===== config.mk =====
export PLATFORM = ihp-sg13g2
export DESIGN_NAME = wb_arb2_rr
export DESIGN_NICKNAME = d
export VERILOG_FILES = /design/src/rtl/wb_arb2_rr.sv
export SDC_FILE = /design/constraint.sdc
export NUM_CORES = 1
export LEC_CHECK = 0
export ABC_CLOCK_PERIOD_IN_PS = 2590
export BUFFER_PORTS_ARGS = -buffer_cell sg13g2_buf_2
export CAP_MARGIN = 15
export CORE_MARGIN = 24
export CORE_UTILIZATION = 38
export DETAILED_ROUTE_END_ITERATION = 16
export PLACE_DENSITY = 0.89
export SLEW_MARGIN = 15
export SYNTH_ARGS = -nofsm -noshare
export SYNTH_HDL_FRONTEND = slang
export SYNTH_SLANG_ARGS = --single-unit

===== constraint.sdc =====
create_clock -name clk -period 2.59 [get_ports clk]
set_clock_uncertainty 0.15 [all_clocks]
set_input_delay 0.3885 -clock clk [delete_from_list [all_inputs] [get_ports clk]]
set_output_delay 0.3885 -clock clk [all_outputs]
set_load 0.05 [all_outputs]

===== src/rtl/wb_arb2_rr.sv =====
// Two-master Wishbone round-robin arbiter; grant is issued one cycle after a request is seen in IDLE.
// The owner keeps the bus until it drops cyc; a slave stall longer than TIMEOUT returns err to the owner.
module wb_arb2_rr #(
   parameter int unsigned TIMEOUT = 1023
) (
   input  logic        clk,
   input  logic        reset,

   input  logic [31:0] m0_adr_i,
   input  logic [31:0] m0_dat_i,
   output logic [31:0] m0_dat_o,
   input  logic [3:0]  m0_sel_i,
   input  logic        m0_we_i,
   input  logic        m0_cyc_i,
   input  logic        m0_stb_i,
   output logic        m0_ack_o,
   output logic        m0_err_o,

   input  logic [31:0] m1_adr_i,
   input  logic [31:0] m1_dat_i,
   output logic [31:0] m1_dat_o,
   input  logic [3:0]  m1_sel_i,
   input  logic        m1_we_i,
   input  logic        m1_cyc_i,
   input  logic        m1_stb_i,
   output logic        m1_ack_o,
   output logic        m1_err_o,

   output logic [31:0] s_adr_o,
   output logic [31:0] s_dat_o,
   output logic [3:0]  s_sel_o,
   output logic        s_we_o,
   output logic        s_cyc_o,
   output logic        s_stb_o,
   input  logic [31:0] s_dat_i,
   input  logic        s_ack_i,
   input  logic        s_err_i,

   output logic [1:0]  grant_o
);

   localparam logic [15:0] TO_VAL = 16'(TIMEOUT);
   localparam bit          TO_EN  = (TIMEOUT != 0);

   typedef enum logic [1:0] {
      IDLE = 2'd0,
      GNT0 = 2'd1,
      GNT1 = 2'd2
   } state_t;

   state_t      state_q;
   logic        last_owner_q;
   logic [15:0] stall_q;

   logic        is_g0;
   logic        is_g1;
   logic        own_cyc;
   logic        own_stb;
   logic        timeout_hit;

   assign is_g0 = (state_q == GNT0);
   assign is_g1 = (state_q == GNT1);

   // Only the owner's request fields ever reach the slave; IDLE drives all zeros.
   always_comb begin
      s_adr_o = '0;
      s_dat_o = '0;
      s_sel_o = '0;
      s_we_o  = 1'b0;
      own_cyc = 1'b0;
      own_stb = 1'b0;
      unique case (state_q)
         GNT0: begin
            s_adr_o = m0_adr_i;
            s_dat_o = m0_dat_i;
            s_sel_o = m0_sel_i;
            s_we_o  = m0_we_i;
            own_cyc = m0_cyc_i;
            own_stb = m0_stb_i;
         end
         GNT1: begin
            s_adr_o = m1_adr_i;
            s_dat_o = m1_dat_i;
            s_sel_o = m1_sel_i;
            s_we_o  = m1_we_i;
            own_cyc = m1_cyc_i;
            own_stb = m1_stb_i;
         end
         default: begin
         end
      endcase
   end

   // A real ack/err on the limit cycle wins over the timeout.
   assign timeout_hit = TO_EN && (state_q != IDLE) && own_stb && (stall_q == TO_VAL)
                        && !s_ack_i && !s_err_i;

   assign s_cyc_o  = own_cyc & ~timeout_hit;
   assign s_stb_o  = own_stb & ~timeout_hit;

   assign m0_dat_o = s_dat_i;
   assign m1_dat_o = s_dat_i;
   assign m0_ack_o = is_g0 & s_ack_i;
   assign m1_ack_o = is_g1 & s_ack_i;
   assign m0_err_o = is_g0 & (s_err_i | timeout_hit);
   assign m1_err_o = is_g1 & (s_err_i | timeout_hit);

   assign grant_o  = {is_g1, is_g0};

   always_ff @(posedge clk) begin
      if (reset) begin
         state_q      <= IDLE;
         last_owner_q <= 1'b1;
         stall_q      <= '0;
      end else begin
         unique case (state_q)
            IDLE: begin
               stall_q <= '0;
               if (m0_cyc_i && m1_cyc_i) begin
                  state_q <= last_owner_q ? GNT0 : GNT1;
               end else if (m0_cyc_i) begin
                  state_q <= GNT0;
               end else if (m1_cyc_i) begin
                  state_q <= GNT1;
               end
            end
            GNT0, GNT1: begin
               // Release always passes through IDLE, giving the mandatory dead cycle.
               if (timeout_hit || !own_cyc) begin
                  state_q      <= IDLE;
                  last_owner_q <= is_g1;
                  stall_q      <= '0;
               end else if (s_ack_i || s_err_i) begin
                  stall_q <= '0;
               end else if (own_stb && (stall_q != 16'hFFFF)) begin
                  stall_q <= stall_q + 16'd1;
               end
            end
            default: begin
               state_q <= IDLE;
            end
         endcase
      end
   end

endmodule


==> reports/qor.yml <==
place_worst_setup_slack_ns: 0.538
pin_count_of_the_biggest_net_entering_global_routing: 9
critical-path-top-cell-by-count: "sg13g2_buf_1"
core_sq_mm: 0.00995
post_layout_total_power_uw: 936
clk_path_buf_depth: 2
synthesis.instances: 371
instances_no_fill: 559
numClockSinks: 19
synth_comb_area_leader: "compound AO/OA/AOI/OAI gates"
synth_largest_type_area_fraction_pct: 23.8
critPathLaunchType: "register"
timing.reg2reg.setup_slack_ns: 0.47
htree_num_levels: 2
synth_compound_area_share_pct: 30.2
crit_path_max_fanout: 8
worstPathRequired_ns: 2.05
crit_chain: "nor2b_1 > buf_1 > buf_1 > buf_1 > buf_1 > a22oi_1 > inv_1 > buf_2"
yosys_warnings: 1
fraction_of_synthesized_area_in_multiplexers_pct: 0
fp.dieArea_sq_mm: 0.0224
peakVddDrop_mv: 2.34
synth_xor_area_share_pct: 0
yosys.cell_types.count: 32
synthSimpleGateAreaFrac_pct: 17.2
ant_nets: 0
worstSetupEndpoint: "s_adr_o[15]"
layout.cells.most_common: "sg13g2_buf_2"
wire_length_of_the_first_global_routing_pass_microns: 23700
final.setup.worst_slack_ns: 0.343
rsz0062_at_grt: "no"
netlist_area_sq_mm: 0.00392
final-hold-violation-count: 0
share_of_synthesized_area_occupied_by_flip_flops_and_latches_pct: 23.8
remaining_drc_errors: 0
max_slew_margin_pct: 85.6
worst_slew_pin_slew_ns: 0.362
wl_microns: 17600
layout_common_cells: "sg13g2_buf_2 (222), sg13g2_inv_1 (87), sg13g2_a22oi_1 (84), sg13g2_buf_1 (28)"
taps: 0
p_per_area_mw_per_mm2: 164
numPlacedInstances: 553
number_of_cells_on_the_worst_reg_to_reg_path: 8
grt_antenna_before_repair: 0
fin_crit_ns: 2.25
criticalPathCategory: "register to primary output"
grt_pass1_vias: 2967
dp.final_hpwl_microns: 15900
avgSynthCellArea_sq_um: 10.6
final_period_util_pct: 86.8
number_of_max_fanout_violations_in_the_final_report: 0
layout-drive-gt1-share_pct: 41.9
placementRows: 26
min_path_type: "register to register"
crit_path_end_kind: "primary output"
cp.arrival_ns: 1.71
via_count: 3225
clock_tree.root_cell: "sg13g2_buf_4"
synth_area_leader_cell: "sg13g2_dfrbpq_1"
result_of_the_run: "finished, final reports clean"
cts.repair_timing.setup_buffer_count: 0
tritoncts_clock_tree: "done"
r2r-start: "state_q[0]"
firstDrtPassIters: 4
port_buffers: 222
grt_overflow: 0
die_width_microns: 150
area_delta_synth_final_pct: 45.3
cts_inserted_buffers: 5
ratio_of_routed_vias_to_standard_cells: 5.77
finalSetupViolCount: 0
gr-usage-all-layers_pct: 10.0
drt_iter0_markers: 326
n_diodes: 0
max_freq_mhz: 445
cts.repair.resized: 0
post_drt_wl_per_cell_microns: 31.4
timing.final.max_slew_violations: 0
cts.reportedPaths.clkPinSlew_ns: 0.04
worstReg2RegEnd: "stall_q[4]"
synth_seq_cells: 19
fin_nets: 738
worst_path_largest_cell_delay_ns: 0.25
place.gp.congestion: 0.617
drv_cap: 0
fp.dieH_microns: 150
post_cts_hold_buffer_count: 0
finish.utilization_pct: 57.2
start_util_pct: 39.3
ioPinCount: 319
power.static_leakage_uw: 0.299
worst_setup_path_startpoint: "state_q[0]"
final.setup.tns_ns: 0
worst_path_max_delay_cell: "sg13g2_dfrbpq_1"
worst_skew_pair.late_latency_ns: 0.19
synth_area_leaders: "sg13g2_dfrbpq_1 (24%), sg13g2_a22oi_1 (23%), sg13g2_buf_1 (15%), sg13g2_inv_1 (12%), sg13g2_o21ai_1 (3.0%)"
layer usage:
layer	routed length, microns	global-route usage (%)
Metal2	8900	26.1
Metal3	7480	14.6
Metal4	1110	0.581
Metal5	72	0.162
cell usage after synthesis, drive strengths merged:
master  count
a21o        3
a21oi       9
a221oi      2
a22oi      84
and2        2
and3        1
and4        2
buf        86
dfrbpq     19
inv        86
nand2      10
nand2b      5
nand3       8
nand3b      3
nand4       5
nor2       11
nor2b       5
nor3        6
nor4        5
o21ai      13
or2         3
or3         1
or4         1
tiehi       1
kinds of logic after synthesis:
group,Yosys count
buffers and inverters,172
AO/OA/AOI/OAI,111
AND/OR/NAND/NOR,68
flip-flops,19
other,1
worst min path at each step:
stage | from | to | slack [ns] | depth (start not counted)
after floorplan | stall_q[3] | stall_q[3] | 0.15 | 2
after global placement | stall_q[3] | stall_q[3] | 0.17 | 2
after detailed placement | stall_q[9] | stall_q[9] | 0.17 | 2
after CTS | stall_q[3] | stall_q[3] | 0.19 | 2
after global routing | stall_q[9] | stall_q[9] | 0.21 | 2
final | stall_q[9] | stall_q[9] | 0.18 | 2
cell type report:
class	count	area (sq um)
Sequential cell	19	931
Multi-Input combinational cell	179	1860
Tie cell	19	138
Clock inverter	1	5.44
Fill cell	582	4260
Timing Repair Buffer	250	2220
Clock buffer	5	72.6
Inverter	86	468
per-stage QoR:
stage               hold WS, ns  cell area [sq um]
floorplan                 0.147               4050
global placement          0.166               5610
detailed placement        0.174               5610
CTS                       0.186               5690
global route              0.211               5690
finish                    0.182               5690
sequential cells by signal, summed over array words and instances (netlist names):
| register | flops |
|---|---|
| stall_q | 16 |
| state_q | 2 |
| last_owner_q | 1 |
critical path: cells and delay by family (launching register included):
family | cells | cell delay (ns)
and+or+nand+nor | 1 | 0.25
DFF | 1 | 0.25
AOI/OAI and AO/OA | 1 | 0.10
buffers and inverters | 6 | 0.91
power breakdown:
part	internal, uW	total, uW	switching (uW)
Combinational	135	386	250
Sequential	406	411	5.22
Clock	72.0	139	66.8
Power figures use the tool's default switching activity.
